<file path="src/rtl/alu_mc_if.sv">
// alu_mc_if: issue/result bundle between the EX-stage controller and alu_mc.
//   master (controller): drives start, op, a, b; observes busy, done, c, zero, ovf, hi, lo
//   slave  (alu_mc)    : the mirror image
// WIDTH/OPW must match the parameters of the alu_mc instance it connects to.
interface alu_mc_if #(
    parameter int WIDTH = 32,
    parameter int OPW   = 5
);
    logic             start;
    logic [OPW-1:0]   op;
    logic [WIDTH-1:0] a;
    logic [WIDTH-1:0] b;
    logic             busy;
    logic             done;
    logic [WIDTH-1:0] c;
    logic             zero;
    logic             ovf;
    logic [WIDTH-1:0] hi;
    logic [WIDTH-1:0] lo;

    modport master (output start, op, a, b,
                    input  busy, done, c, zero, ovf, hi, lo);
    modport slave  (input  start, op, a, b,
                    output busy, done, c, zero, ovf, hi, lo);
endinterface

</file>
<file path="src/rtl/alu_mc.sv">
// alu_mc: multi-cycle MIPS EX-stage ALU.
//   clk, rstn : rising-edge clock, asynchronous active-low reset
//   bus       : alu_mc_if.slave -- start/op/a/b in; busy/done/c/zero/ovf/hi/lo out
// Single-cycle ops register c/zero/ovf on the issue edge and pulse done the
// following cycle. MULT/MULTU/DIV/DIVU iterate one bit per cycle for WIDTH
// cycles, then spend one FIX cycle applying signs before writing hi/lo.
module alu_mc #(
    parameter int WIDTH = 32,
    parameter int OPW   = 5,
    parameter int SHW   = $clog2(WIDTH)
) (
    input  logic     clk,
    input  logic     rstn,
    alu_mc_if.slave  bus
);
    localparam logic [OPW-1:0] OP_ADD   = OPW'(1);
    localparam logic [OPW-1:0] OP_ADDU  = OPW'(2);
    localparam logic [OPW-1:0] OP_SUB   = OPW'(3);
    localparam logic [OPW-1:0] OP_SUBU  = OPW'(4);
    localparam logic [OPW-1:0] OP_SLT   = OPW'(5);
    localparam logic [OPW-1:0] OP_SLTU  = OPW'(6);
    localparam logic [OPW-1:0] OP_AND   = OPW'(7);
    localparam logic [OPW-1:0] OP_OR    = OPW'(8);
    localparam logic [OPW-1:0] OP_XOR   = OPW'(9);
    localparam logic [OPW-1:0] OP_NOR   = OPW'(10);
    localparam logic [OPW-1:0] OP_SLL   = OPW'(11);
    localparam logic [OPW-1:0] OP_SRL   = OPW'(12);
    localparam logic [OPW-1:0] OP_SRA   = OPW'(13);
    localparam logic [OPW-1:0] OP_EQ    = OPW'(14);
    localparam logic [OPW-1:0] OP_MULT  = OPW'(16);
    localparam logic [OPW-1:0] OP_MULTU = OPW'(17);
    localparam logic [OPW-1:0] OP_DIV   = OPW'(18);
    localparam logic [OPW-1:0] OP_DIVU  = OPW'(19);

    typedef enum logic [1:0] {IDLE, MUL, DIV, FIX} state_e;

    state_e           state_q, state_d;
    logic [SHW-1:0]   cnt_q, cnt_d;
    logic [WIDTH-1:0] acc_hi_q, acc_hi_d;   // MUL: upper product; DIV: partial remainder
    logic [WIDTH-1:0] acc_lo_q, acc_lo_d;   // MUL: multiplier/lower product; DIV: dividend/quotient
    logic [WIDTH-1:0] opnd_q, opnd_d;       // MUL: multiplicand; DIV: divisor
    logic             neg_a_q, neg_a_d, neg_b_q, neg_b_d, is_div_q, is_div_d;
    logic [WIDTH-1:0] c_q, c_d, hi_q, hi_d, lo_q, lo_d;
    logic             zero_q, zero_d, ovf_q, ovf_d, done_q, done_d;

    // ---------------- single-cycle datapath ----------------
    logic [WIDTH-1:0] alu_res, add_r, sub_r;
    logic             alu_ovf;
    logic [SHW-1:0]   shamt;

    always_comb begin
        add_r   = bus.a + bus.b;
        sub_r   = bus.a - bus.b;
        shamt   = bus.a[SHW-1:0];
        alu_res = '0;
        alu_ovf = 1'b0;
        case (bus.op)
            OP_ADD: begin
                alu_res = add_r;
                alu_ovf = (bus.a[WIDTH-1] == bus.b[WIDTH-1]) && (add_r[WIDTH-1] != bus.a[WIDTH-1]);
            end
            OP_ADDU: alu_res = add_r;
            OP_SUB: begin
                alu_res = sub_r;
                alu_ovf = (bus.a[WIDTH-1] != bus.b[WIDTH-1]) && (sub_r[WIDTH-1] != bus.a[WIDTH-1]);
            end
            OP_SUBU: alu_res = sub_r;
            OP_SLT:  alu_res = {{(WIDTH-1){1'b0}}, ($signed(bus.a) < $signed(bus.b))};
            OP_SLTU: alu_res = {{(WIDTH-1){1'b0}}, (bus.a < bus.b)};
            OP_AND:  alu_res = bus.a & bus.b;
            OP_OR:   alu_res = bus.a | bus.b;
            OP_XOR:  alu_res = bus.a ^ bus.b;
            OP_NOR:  alu_res = ~(bus.a | bus.b);
            OP_SLL:  alu_res = bus.b << shamt;
            OP_SRL:  alu_res = bus.b >> shamt;
            OP_SRA:  alu_res = $unsigned($signed(bus.b) >>> shamt);
            OP_EQ:   alu_res = {{(WIDTH-1){1'b0}}, (bus.a == bus.b)};
            default: alu_res = '0;   // NOP and unassigned codes
        endcase
    end

    // ---------------- iterative datapath ----------------
    logic             is_mul_op, is_div_op, signed_op;
    logic [WIDTH-1:0] abs_a, abs_b;
    logic [WIDTH:0]   mul_sum, div_r;
    logic [WIDTH-1:0] div_diff, q_fix, r_fix;
    logic             div_ge;
    logic [2*WIDTH-1:0] prod_fix;

    always_comb begin
        is_mul_op = (bus.op == OP_MULT) || (bus.op == OP_MULTU);
        is_div_op = (bus.op == OP_DIV)  || (bus.op == OP_DIVU);
        signed_op = (bus.op == OP_MULT) || (bus.op == OP_DIV);
        abs_a     = (signed_op && bus.a[WIDTH-1]) ? -bus.a : bus.a;
        abs_b     = (signed_op && bus.b[WIDTH-1]) ? -bus.b : bus.b;

        // Shift-add: conditionally add multiplicand to the upper half, then
        // shift the whole {carry, hi, lo} right by one.
        mul_sum   = {1'b0, acc_hi_q} + (acc_lo_q[0] ? {1'b0, opnd_q} : '0);

        // Restoring divide: shift next dividend bit into the remainder. The
        // remainder is always < divisor, so the difference fits in WIDTH bits.
        div_r     = {acc_hi_q, acc_lo_q[WIDTH-1]};
        div_ge    = div_r >= {1'b0, opnd_q};
        div_diff  = div_r[WIDTH-1:0] - opnd_q;

        prod_fix  = (neg_a_q ^ neg_b_q) ? -{acc_hi_q, acc_lo_q} : {acc_hi_q, acc_lo_q};
        // Divide by zero leaves an all-ones quotient; keep it unsigned-looking.
        q_fix     = ((neg_a_q ^ neg_b_q) && (opnd_q != '0)) ? -acc_lo_q : acc_lo_q;
        r_fix     = neg_a_q ? -acc_hi_q : acc_hi_q;
    end

    // ---------------- control ----------------
    always_comb begin
        state_d  = state_q;
        cnt_d    = cnt_q;
        acc_hi_d = acc_hi_q;
        acc_lo_d = acc_lo_q;
        opnd_d   = opnd_q;
        neg_a_d  = neg_a_q;
        neg_b_d  = neg_b_q;
        is_div_d = is_div_q;
        c_d      = c_q;
        zero_d   = zero_q;
        ovf_d    = ovf_q;
        hi_d     = hi_q;
        lo_d     = lo_q;
        done_d   = 1'b0;
        case (state_q)
            IDLE: begin
                if (bus.start) begin
                    if (is_mul_op || is_div_op) begin
                        neg_a_d  = signed_op && bus.a[WIDTH-1];
                        neg_b_d  = signed_op && bus.b[WIDTH-1];
                        is_div_d = is_div_op;
                        acc_hi_d = '0;
                        acc_lo_d = is_div_op ? abs_a : abs_b;
                        opnd_d   = is_div_op ? abs_b : abs_a;
                        cnt_d    = SHW'(WIDTH-1);
                        state_d  = is_div_op ? DIV : MUL;
                    end else begin
                        c_d    = alu_res;
                        zero_d = (alu_res == '0);
                        ovf_d  = alu_ovf;
                        done_d = 1'b1;
                    end
                end
            end
            MUL: begin
                acc_hi_d = mul_sum[WIDTH:1];
                acc_lo_d = {mul_sum[0], acc_lo_q[WIDTH-1:1]};
                cnt_d    = cnt_q - 1'b1;
                if (cnt_q == '0) state_d = FIX;
            end
            DIV: begin
                acc_hi_d = div_ge ? div_diff : div_r[WIDTH-1:0];
                acc_lo_d = {acc_lo_q[WIDTH-2:0], div_ge};
                cnt_d    = cnt_q - 1'b1;
                if (cnt_q == '0) state_d = FIX;
            end
            FIX: begin
                if (is_div_q) begin
                    hi_d = r_fix;
                    lo_d = q_fix;
                end else begin
                    hi_d = prod_fix[2*WIDTH-1:WIDTH];
                    lo_d = prod_fix[WIDTH-1:0];
                end
                done_d  = 1'b1;
                state_d = IDLE;
            end
            default: state_d = IDLE;
        endcase
    end

    always_ff @(posedge clk or negedge rstn) begin
        if (!rstn) begin
            state_q  <= IDLE;
            cnt_q    <= '0;
            acc_hi_q <= '0;
            acc_lo_q <= '0;
            opnd_q   <= '0;
            neg_a_q  <= 1'b0;
            neg_b_q  <= 1'b0;
            is_div_q <= 1'b0;
            c_q      <= '0;
            zero_q   <= 1'b0;
            ovf_q    <= 1'b0;
            hi_q     <= '0;
            lo_q     <= '0;
            done_q   <= 1'b0;
        end else begin
            state_q  <= state_d;
            cnt_q    <= cnt_d;
            acc_hi_q <= acc_hi_d;
            acc_lo_q <= acc_lo_d;
            opnd_q   <= opnd_d;
            neg_a_q  <= neg_a_d;
            neg_b_q  <= neg_b_d;
            is_div_q <= is_div_d;
            c_q      <= c_d;
            zero_q   <= zero_d;
            ovf_q    <= ovf_d;
            hi_q     <= hi_d;
            lo_q     <= lo_d;
            done_q   <= done_d;
        end
    end

    assign bus.busy = (state_q != IDLE);
    assign bus.done = done_q;
    assign bus.c    = c_q;
    assign bus.zero = zero_q;
    assign bus.ovf  = ovf_q;
    assign bus.hi   = hi_q;
    assign bus.lo   = lo_q;
endmodule
</file>
<file path="src/flat_wrapper.sv">
// flat-port wrapper written by rule: the top's interface ports become plain ports
module alu_mc_flat 
#(
    parameter int WIDTH = 32,
    parameter int OPW   = 5,
    parameter int SHW   = $clog2(WIDTH)
)
  (clk, rstn, bus_start, bus_op, bus_a, bus_b, bus_busy, bus_done, bus_c, bus_zero, bus_ovf, bus_hi, bus_lo);
  alu_mc_if #(.WIDTH(WIDTH), .OPW(OPW)) bus_i ();
  input  logic clk;
  input  logic rstn;
  input wire logic [$bits(bus_i.start)-1:0] bus_start;
  input wire logic [$bits(bus_i.op)-1:0] bus_op;
  input wire logic [$bits(bus_i.a)-1:0] bus_a;
  input wire logic [$bits(bus_i.b)-1:0] bus_b;
  output wire logic [$bits(bus_i.busy)-1:0] bus_busy;
  output wire logic [$bits(bus_i.done)-1:0] bus_done;
  output wire logic [$bits(bus_i.c)-1:0] bus_c;
  output wire logic [$bits(bus_i.zero)-1:0] bus_zero;
  output wire logic [$bits(bus_i.ovf)-1:0] bus_ovf;
  output wire logic [$bits(bus_i.hi)-1:0] bus_hi;
  output wire logic [$bits(bus_i.lo)-1:0] bus_lo;
  assign bus_i.start = bus_start;
  assign bus_i.op = bus_op;
  assign bus_i.a = bus_a;
  assign bus_i.b = bus_b;
  assign bus_busy = bus_i.busy;
  assign bus_done = bus_i.done;
  assign bus_c = bus_i.c;
  assign bus_zero = bus_i.zero;
  assign bus_ovf = bus_i.ovf;
  assign bus_hi = bus_i.hi;
  assign bus_lo = bus_i.lo;
  alu_mc #(.WIDTH(WIDTH), .OPW(OPW), .SHW(SHW)) u_core (.clk(clk), .rstn(rstn), .bus(bus_i));
endmodule
</file>
<file path="config.mk">
export PLATFORM = asap7
export DESIGN_NAME = alu_mc_flat
export DESIGN_NICKNAME = d
export VERILOG_FILES = /design/src/rtl/alu_mc_if.sv /design/src/rtl/alu_mc.sv /design/src/flat_wrapper.sv
export SDC_FILE = /design/constraint.sdc
export NUM_CORES = 1
export LEC_CHECK = 0
export BUFFER_PORTS_ARGS = -buffer_cell BUFx4_ASAP7_75t_R
export CAP_MARGIN = 5
export CORE_MARGIN = 1.2
export CORE_UTILIZATION = 65
export CORNER = WC
export CTS_CLUSTER_DIAMETER = 20
export CTS_CLUSTER_SIZE = 28
export DETAILED_ROUTE_END_ITERATION = 6
export HOLD_SLACK_MARGIN = 15.0
export PLACE_DENSITY = 0.86
export SLEW_MARGIN = 20
export SYNTH_ARGS = -nofsm -noshare
export SYNTH_HDL_FRONTEND = slang
export SYNTH_SLANG_ARGS = --single-unit
</file>
<file path="constraint.sdc">
# times in ps, capacitances in fF
create_clock -name clk -period 2580 [get_ports clk]
set_clock_uncertainty 10 [all_clocks]
set_input_delay 258 -clock clk [delete_from_list [all_inputs] [get_ports clk]]
set_output_delay 258 -clock clk [all_outputs]
set_load 2 [all_outputs]
</file>
==> results of run 1 <==
==> critical path, cell delays in order, from the launching register on <==
cell	delay, ps
DFFASRHQNx1_ASAP7_75t_R	133
BUFx2_ASAP7_75t_R	129
NOR2x1_ASAP7_75t_R	68
FAx1_ASAP7_75t_R	86
INVx1_ASAP7_75t_R	40
FAx1_ASAP7_75t_R	78
OA21x2_ASAP7_75t_R	57
OA21x2_ASAP7_75t_R	42
AO21x1_ASAP7_75t_R	40
AOI211x1_ASAP7_75t_R	40
OA31x2_ASAP7_75t_R	54
AO21x1_ASAP7_75t_R	53
AO21x1_ASAP7_75t_R	55
AO31x2_ASAP7_75t_R	46
AO32x1_ASAP7_75t_R	53
XOR2x2_ASAP7_75t_R	53
AO21x1_ASAP7_75t_R	28
==> metrics by stage <==
| stage | hold WS [ps] | util | cell area (um^2) |
|---|---|---|---|
| 4_1_cts | 74.9 | 0.682 | 461 |
| 6_report | 74.5 | 0.683 | 462 |
| 3_3_place_gp | 73.9 | 0.677 | 458 |
| 5_1_grt | 76.8 | 0.683 | 462 |
| 2_1_floorplan | 70.7 | - | 454 |
| 3_5_place_dp | 75.2 | 0.677 | 458 |
==> synthesized netlist by cell type (78+ instances only) <==
library cell               n  area [um^2]
INVx1_ASAP7_75t_R        274         12.0
NOR2x1_ASAP7_75t_R       124         10.8
XNOR2x2_ASAP7_75t_R      246         39.5
OR3x1_ASAP7_75t_R        155         13.6
AOI21x1_ASAP7_75t_R       78         9.10
BUFx2_ASAP7_75t_R        320         23.3
OA21x2_ASAP7_75t_R       277         28.3
AND3x1_ASAP7_75t_R       143         12.5
AND4x1_ASAP7_75t_R        82         8.37
NAND2x1_ASAP7_75t_R      233         20.4
OA211x2_ASAP7_75t_R      204         23.8
AND2x2_ASAP7_75t_R       296         25.9
AO21x1_ASAP7_75t_R       345         30.2
OR2x2_ASAP7_75t_R        117         10.2
DFFASRHQNx1_ASAP7_75t_R  205         77.7
AO221x1_ASAP7_75t_R       87         12.7
==> cell type report <==
| class | instances | share of cell area |
|---|---|---|
| clock buffers | 11 | 0.00669 |
| clock inverters | 2 | 0.000979 |
| inverters | 274 | 0.0260 |
| multi-input cells | 2976 | 0.717 |
| flip-flops and latches | 205 | 0.168 |
| well taps | 241 | 0.0152 |
| tie cells | 205 | 0.0194 |
| repair buffers | 218 | 0.0468 |
==> routing by layer <==
layer	up-vias	share of wire
M2	20900	0.28
M7	-	0
M1	13600	-
M5	26	0.076
M4	704	0.18
M6	0	0.0031
M3	4622	0.47
==> worst paths after layout <==
kind | from | endpoint | slack (ps) | depth (start not counted)
max | u_core.acc_lo_q[0] | u_core.acc_hi_q[28] | 1469 | 16
min | u_core.bus.c[16] | u_core.bus.c[16] | 75 | 1
max reg2reg | u_core.acc_lo_q[0] | u_core.acc_hi_q[28] | 1469 | 16
min reg2reg | u_core.bus.c[16] | u_core.bus.c[16] | 75 | 1
max in group asynchronous | rstn | u_core.is_div_q | 2071 | 3
min in group asynchronous | rstn | u_core.bus.lo[7] | 139 | 1
==> cells by family (layout without fill, tap and decap cells) <==
| kind of cell | Yosys count | after routing | share of synthesized area |
|---|---|---|---|
| compound gates | 1324 | 1324 | 0.348 |
| xor+xnor | 311 | 311 | 0.112 |
| fa+ha+maj | 84 | 84 | 0.0259 |
| buf+inv | 608 | 505 | 0.0821 |
| flops | 205 | 205 | 0.175 |
| other cells | 1 | 205 | 0.0000983 |
| simple gates | 1257 | 1257 | 0.257 |
==> power by group through the flow <==
stage	logic (mW)	registers, mW	clock network, mW
after floorplan	0.609	0.154	0
after global placement	0.653	0.193	0
after detailed placement	0.661	0.194	0
after CTS	0.662	0.192	0.0453
after global routing	0.694	0.197	0.0472
final	0.672	0.194	0.0454
==> flip-flops by register name, summed over array words and instances (netlist names) <==
signal and cells:
u_core.bus.ovf 1, u_core.bus.c 32, u_core.acc_lo_q 32, u_core.opnd_q 32
u_core.bus.hi 32, u_core.cnt_q 5, u_core.neg_b_q 1, u_core.state_q 2
u_core.bus.done 1, u_core.acc_hi_q 32, u_core.neg_a_q 1, u_core.bus.lo 32
u_core.is_div_q 1, u_core.bus.zero 1
==> impl_metrics.json, run 1 <==
{
  "run_status": "completed",
  "synth.ff_latch_count": 205,
  "avgViaCountPerCell": 9.66,
  "power_density_nw_per_um2": 1970,
  "fp.coreArea_um2": 676,
  "total_leakage_power_nw": 4760,
  "io_buffers": 171,
  "nets": 3970,
  "wl_m4_mm": 2.36,
  "synth_ff_type": "DFFASRHQNx1_ASAP7_75t_R",
  "async_reset_ff_frac": 1.00,
  "internal-power_mw": 0.521,
  "route.detailed.wl_per_inst_um": 3.23,
  "regArea_um2": 77.7,
  "m3_wirelength_mm": 6.24,
  "max_slew_margin": 0.172,
  "drt-total-wl_mm": 13.3,
  "die-height_um": 28.6,
  "multi_input_area_um2": 331,
  "number_of_global_route_vias_before_repair": 33400,
  "min_period_over_period": 0.430,
  "cts_buffers": 11,
  "seq_power_share": 0.213,
  "pwr-share-comb": 0.737,
  "rsz0062_at_grt": "false",
  "areaGrowthSynthToFinish_pct": 3.72,
  "post-place-cells": 4115,
  "ant_nets": 0,
  "drc": 0,
  "tritoncts_num_sinks": 205,
  "maxCapViolCount": 0,
  "irDropWorstVdd_mv": 1.06,
  "post_route_cells_drive_above_1_share": 0.418,
  "global_route.usage.m4": 0.0621,
  "clk_root_buffer_cell": "BUFx8_ASAP7_75t_R",
  "ctsHoldBuffers": 0,
  "grtUsageTotal": 0.186,
  "m2_usage": 0.397,
  "yosysSeqAreaShare": 0.175,
  "design.die.area_um2": 816,
  "peak_usage_layer_in_the_global_routing_report": "M2",
  "critical_path.startpoint_type": "flip-flop",
  "first_pass_grt_wire_length_mm": 19.4,
  "cts_buffer_depth": 3,
  "yosys_warnings": 1,
  "mapped_cells": 3790,
  "clock_tree.htree_level_count": 1,
  "gp_congestion": 0.731,
  "final.setup.worst_slack_ps": 1469,
  "cts-resized-gates": 0,
  "placement_rows": 96,
  "clock_tree_from_tritoncts": "done",
  "mostFrequentLayoutCells": "344 x AO21x1_ASAP7_75t_R, 296 x AND2x2_ASAP7_75t_R, 277 x OA21x2_ASAP7_75t_R",
  "timing_hold_violations_final": 0,
  "clk_pwr_share": 0.050,
  "sw_ratio": 0.423,
  "post_cts.repair.setup_buffers": 0,
  "first_iter_violations": 1379,
  "final.setup.tns_ps": 0,
  "worstSkewPairLatency_ps": 119,
  "grt_max_degree": 92,
  "critical_path.endpoint_type": "flip-flop",
  "filler_cell_count": 3633,
  "finalCriticalPeriod_ps": 1111,
  "hpwlAfterDp_mm": 10.4,
  "max_slew.worst_pin.slew_ps": 265,
  "post_synth_num_cell_types": 46,
  "power_switching_mw": 0.385,
  "syn_area_um2": 445,
  "power.total_mw": 0.911,
  "detailed_routing_iteration_count_for_the_pre_antenna_repair_pass": 5,
  "die_w_um": 28.6,
  "setup_viol_count_final": 0,
  "synth.avg_cell_area_um2": 0.117,
  "routedLengthm2_mm": 3.68,
  "final_max_slew_viol_count": 0,
  "insertedDiodeCount": 0,
  "grtUsagem3": 0.369,
  "routed-via-count": 39900,
  "mostFrequentLayoutCell": "AO21x1_ASAP7_75t_R",
  "cp_data_required_time_ps": 2653,
  "worst-path-max-fanout": 33,
  "start_util": 0.658,
  "fmax_mhz": 900,
  "place_worst_setup_slack_ps": 1379,
  "worst-endpoint-arrival_ps": 1184,
  "globalRouteOverflowTotal": 0,
  "final_cell_count_no_fill": 4132,
  "timing.hold.worst.class": "reg2reg",
  "ioPinCount": 172,
  "timing_worst_setup_path_type": "reg2reg",
  "worst_setup_hold_path_clk_slew_ps": 31
}
(Power assumes the default switching activity.)
==> run 2, diff against run 1 <==
CORE_UTILIZATION = 64   (was 65)
PLACE_DENSITY = 0.85   (was 0.86)
clock period = 1081 ps   (was 2580 ps; I/O delays follow)
==> impl_metrics.json, run 2 (synthesis results as in run 1) <==
{
  "run_status": "completed",
  "detailed_routing_iteration_count_for_the_pre_antenna_repair_pass": 5,
  "placement_rows": 97,
  "timing.hold.worst.class": "in2async",
  "mostFrequentLayoutCells": "344 x AO21x1_ASAP7_75t_R, 296 x AND2x2_ASAP7_75t_R, 277 x OA21x2_ASAP7_75t_R",
  "fmax_mhz": 1040,
  "io_buffers": 171,
  "die_w_um": 28.8,
  "insertedDiodeCount": 0,
  "gp_congestion": 0.722,
  "worst-path-max-fanout": 18,
  "seq_power_share": 0.211,
  "maxCapViolCount": 0,
  "fp.coreArea_um2": 689,
  "clock_tree_from_tritoncts": "done",
  "tritoncts_num_sinks": 205,
  "cts-resized-gates": 0,
  "timing_worst_setup_path_type": "reg2reg",
  "min_period_over_period": 0.890,
  "areaGrowthSynthToFinish_pct": 4.10,
  "drc": 0,
  "post_route_cells_drive_above_1_share": 0.421,
  "routed-via-count": 39900,
  "grtUsageTotal": 0.186,
  "hpwlAfterDp_mm": 10.5,
  "internal-power_mw": 1.25,
  "setup_viol_count_final": 0,
  "grtUsagem3": 0.374,
  "peak_usage_layer_in_the_global_routing_report": "M2",
  "finish.utilization": 0.673,
  "power_density_nw_per_um2": 4700,
  "final_max_slew_viol_count": 0,
  "grt_max_degree": 68,
  "m2_usage": 0.403,
  "clk_root_buffer_cell": "BUFx8_ASAP7_75t_R",
  "cp_data_required_time_ps": 1177,
  "clk_pwr_share": 0.051,
  "critical_path.startpoint_type": "flip-flop",
  "power_switching_mw": 0.923,
  "finalCriticalPeriod_ps": 963,
  "ant_nets": 0,
  "irDropWorstVdd_mv": 2.98,
  "critical_path.endpoint_type": "flip-flop",
  "cts_buffer_depth": 3,
  "first_iter_violations": 1268,
  "worst-endpoint-arrival_ps": 1059,
  "globalRouteOverflowTotal": 0,
  "post_cts.repair.setup_buffers": 0,
  "number_of_global_route_vias_before_repair": 33200,
  "mostFrequentLayoutCell": "AO21x1_ASAP7_75t_R",
  "drt-total-wl_mm": 13.5,
  "sw_ratio": 0.424,
  "rsz0062_at_grt": "false",
  "start_util": 0.646,
  "pwr-share-comb": 0.738,
  "cts_buffers": 11,
  "worst_setup_hold_path_clk_slew_ps": 28,
  "die-height_um": 28.8,
  "timing_hold_violations_final": 0,
  "ioPinCount": 172,
  "total_leakage_power_nw": 4790,
  "route.detailed.wl_per_inst_um": 3.25,
  "final.setup.tns_ps": 0,
  "max_slew.worst_pin.slew_ps": 250,
  "r2r.worst_path.cells": 16,
  "design.die.area_um2": 828,
  "max_slew_margin": 0.219,
  "avgViaCountPerCell": 9.60,
  "nets": 3989,
  "ctsHoldBuffers": 1,
  "first_pass_grt_wire_length_mm": 19.5,
  "global_route.usage.m4": 0.0629,
  "worstSkewPairLatency_ps": 115,
  "clock_tree.htree_level_count": 1
}
-- run 2: cell count changes in the layout (fill, tap and decap cells not counted), moves of 2 or more --
cell / delta
BUFx2_ASAP7_75t_R: +10
BUFx5_ASAP7_75t_R: +2
BUFx6f_ASAP7_75t_R: +3
BUFx3_ASAP7_75t_R: +4
-- run 2: stage by stage --
stage / instances / hold slack [ps] / instance area [um^2] / total power, mW / setup WS [ps]
global route: 4153 / 36.7 / 463 / 2.24 / 89.7
finish: 4153 / 37.2 / 463 / 2.18 / 118
detailed placement: 4132 / 75.5 / 459 / 2.04 / 124
global placement: 4132 / 74.2 / 459 / 2.02 / 135
floorplan: 3994 / 69.9 / 454 / 1.82 / 7.29
CTS: 4146 / 20.9 / 463 / 2.15 / 125
-- run 2: worst max-delay path, cell delays in order (launching register included) --
cell                     delay, ps
DFFASRHQNx1_ASAP7_75t_R        125
INVx1_ASAP7_75t_R               33
AND2x2_ASAP7_75t_R              39
FAx1_ASAP7_75t_R                45
INVx1_ASAP7_75t_R               34
FAx1_ASAP7_75t_R                53
MAJx2_ASAP7_75t_R               52
OA21x2_ASAP7_75t_R              36
AO21x1_ASAP7_75t_R              38
AO21x1_ASAP7_75t_R              52
AOI211x1_ASAP7_75t_R            67
OAI21x1_ASAP7_75t_R            128
BUFx6f_ASAP7_75t_R              72
AND2x2_ASAP7_75t_R              36
XNOR2x2_ASAP7_75t_R             51
AO221x1_ASAP7_75t_R             46
OA21x2_ASAP7_75t_R              28
-- run 2: path summary, 6_finish.rpt --
path,start,to,slack [ps]
max reg2reg,u_core.opnd_q[0],u_core.acc_hi_q[15],118
min reg2reg,u_core.bus.c[19],u_core.bus.c[19],76
max,u_core.opnd_q[0],u_core.acc_hi_q[15],118
min,rstn,u_core.bus.lo[12],37
max in group asynchronous,rstn,u_core.opnd_q[7],817
min in group clk,u_core.bus.c[19],u_core.bus.c[19],76
-- run 2: cell type report --
type	instances	area, um^2
multi-input cells	2976	331
fillers	3736	225
flip-flops and latches	205	77.7
repair buffers	237	23.3
inverters	274	12.0
tie cells	205	8.97
well taps	243	7.09
clock buffers	12	3.30
clock inverters	1	0.219
-- run 2: power by group through the flow --
stage	Clock (mW)	Sequential [mW]	Combinational (mW)
after detailed placement	0	0.459	1.58
after CTS	0.111	0.455	1.58
final	0.112	0.459	1.61
after floorplan	0	0.367	1.45
after global routing	0.117	0.465	1.66
after global placement	0	0.456	1.57
-- run 2: per-layer routing --
layer  vias up  wire [um]  share of wire
M6           6         26         0.0019
M1       13700          -              -
M4         589       2460           0.18
M2       21000       3710           0.27
M3        4573       6400           0.47
M5          28        888          0.066
M7           -         23         0.0017
==> run 3, diff against run 2 <==
CELL_PAD_IN_SITES_DETAIL_PLACEMENT = 0   (was default)
CELL_PAD_IN_SITES_GLOBAL_PLACEMENT = 2   (was default)
CORE_UTILIZATION = 41   (was 64)
PLACE_DENSITY = default   (was 0.85)
PLACE_DENSITY_LB_ADDON = 0.1   (was default)
==> impl_metrics.json, run 3 (synthesis results as in run 1) <==
{
  "run_status": "completed",
  "max_slew.worst_pin.slew_ps": 258,
  "drc": 0,
  "max_slew_margin": 0.192,
  "number_of_global_route_vias_before_repair": 32500,
  "grt_max_degree": 98,
  "globalRouteOverflowTotal": 0,
  "post_route_cells_drive_above_1_share": 0.425,
  "design.die.area_um2": 1250,
  "critical_path.startpoint_type": "flip-flop",
  "mostFrequentLayoutCells": "344 x AO21x1_ASAP7_75t_R, 296 x AND2x2_ASAP7_75t_R, 277 x OA21x2_ASAP7_75t_R",
  "nets": 4015,
  "cts_buffers": 11,
  "r2r.worst_path.cells": 15,
  "reg2reg_setup_slack_ps": 112,
  "hpwlAfterDp_mm": 13.0,
  "cpMaxStageDelayCell": "DFFASRHQNx1_ASAP7_75t_R",
  "cp_data_required_time_ps": 1156,
  "timing.hold.worst.class": "in2async",
  "die_w_um": 35.4,
  "total_leakage_power_nw": 4800,
  "timing_hold_violations_final": 0,
  "power_density_nw_per_um2": 4700,
  "io_buffers": 171,
  "ant_nets": 0,
  "avgViaCountPerCell": 9.33,
  "biggest_cell_delay_along_the_critical_path_ps": 132,
  "sw_ratio": 0.429,
  "critical_path.endpoint_type": "flip-flop",
  "worst_setup_hold_path_clk_slew_ps": 34,
  "filler_cell_count": 5936,
  "gp_congestion": 0.673,
  "grtUsageTotal": 0.150,
  "placement_rows": 121,
  "maxCapViolCount": 0,
  "fp.coreArea_um2": 1070,
  "rsz0062_at_grt": "false",
  "ioPinCount": 172,
  "areaGrowthSynthToFinish_pct": 4.92,
  "setup_viol_count_final": 0,
  "routedLengthm2_mm": 5.89,
  "drt-total-wl_mm": 16.5,
  "routed-via-count": 39600,
  "route.detailed.wl_per_inst_um": 3.89,
  "detailed_routing_iteration_count_for_the_pre_antenna_repair_pass": 4,
  "clk_pwr_share": 0.051,
  "start_util": 0.414,
  "post-place-cells": 4223,
  "worstSkewPairLatency_ps": 119,
  "clk_root_buffer_cell": "BUFx8_ASAP7_75t_R",
  "wl_m4_mm": 1.45,
  "power_switching_mw": 0.942,
  "worst-path-max-fanout": 5,
  "pwr-share-comb": 0.742,
  "final_max_slew_viol_count": 0,
  "mostFrequentLayoutCell": "AO21x1_ASAP7_75t_R",
  "final_cell_count_no_fill": 4239,
  "insertedDiodeCount": 0,
  "worst-endpoint-arrival_ps": 1044,
  "min_period_over_period": 0.897,
  "cts_buffer_depth": 3,
  "finalCriticalPeriod_ps": 969,
  "clock_tree.htree_level_count": 1,
  "dr.max_layer_used": "M7",
  "cell_breakdown_of_the_critical_path": "INVx1, FAx1, INVx1, FAx1, OA21x2, OA21x2, AOI211x1, OA21x2, OA31x2, AO21x1, AO21x1, AO31x2, AO32x1, XOR2x2, AO21x1",
  "tritoncts_num_sinks": 205,
  "first_iter_violations": 856,
  "first_pass_grt_wire_length_mm": 22.7,
  "seq_power_share": 0.207,
  "final.setup.tns_ps": 0,
  "clock_tree_from_tritoncts": "done",
  "fmax_mhz": 1030,
  "m3_wirelength_mm": 8.27,
  "internal-power_mw": 1.25,
  "timing_worst_setup_path_type": "reg2reg",
  "irDropWorstVdd_mv": 2.90,
  "die-height_um": 35.4
}
[run 3: cell count changes in the layout (fill, tap and decap cells not counted), sizes merged]
cell,previous run,this run
INV,275,274
BUF,249,275
CKINVDC,0,1
[run 3: stage by stage]
stage,utilization,hold WS [ps],power (mW),setup slack [ps],cell area (um^2)
after floorplan,-,69.9,1.82,7.29,454
after global routing,0.435,20.4,2.28,95.8,467
final,0.435,23.9,2.19,112,467
after global placement,0.431,73.8,2.08,123,463
after CTS,0.435,17.7,2.19,130,467
after detailed placement,0.431,74.5,2.08,119,463
[run 3: layout make-up]
class,count,area [um^2],share of cell area
multi-input combinational,2976,331,0.708
sequential,205,77.7,0.166
timing repair buffer,263,25.1,0.0537
inverter,274,12.0,0.0257
tie,205,8.97,0.0192
tap,303,8.84,0.0189
clock buffer,12,3.16,0.00677
clock inverter,1,0.408,0.000874
[run 3: per-layer routing]
| layer | up-vias | GRT usage |
|---|---|---|
| M1 | 13700 | - |
| M7 | - | 0.00167 |
| M5 | 10 | 0.0487 |
| M2 | 22900 | 0.326 |
| M4 | 384 | 0.0326 |
| M6 | 6 | 0 |
| M3 | 2591 | 0.318 |
[run 3: final timing paths]
check / end / from
min in group clk: u_core.bus.c[18] / u_core.bus.c[18]
worst min register to register: u_core.bus.c[18] / u_core.bus.c[18]
worst max register to register: u_core.acc_hi_q[28] / u_core.acc_hi_q[1]
worst min-delay path: u_core.opnd_q[28] / rstn
max in group asynchronous: u_core.opnd_q[2] / rstn
worst max-delay path: u_core.acc_hi_q[28] / u_core.acc_hi_q[1]
[run 3: what timing repair did]
item | CTS | global route
setup buffers | 0 | 0
endpoints found under the setup margin | 0 | 0
hold endpoints to repair | 60 | 0
hold buffers | 3 | 0
[run 3: worst max-delay path, delay by kind of cell, from the launching register on]
family / cells / cell delay, ps
DFF: 1 / 132
adders and majority gates: 2 / 166
xor gates and xnor gates: 1 / 50
buffers and inverters: 2 / 108
AOI/OAI and AO/OA: 10 / 462
[run 3: power groups by stage]
stage | Clock (mW) | Sequential (mW) | Combinational, mW
finish | 0.112 | 0.453 | 1.63
global route | 0.118 | 0.461 | 1.70
CTS | 0.114 | 0.453 | 1.63
detailed placement | 0 | 0.457 | 1.62
global placement | 0 | 0.457 | 1.62
floorplan | 0 | 0.367 | 1.45
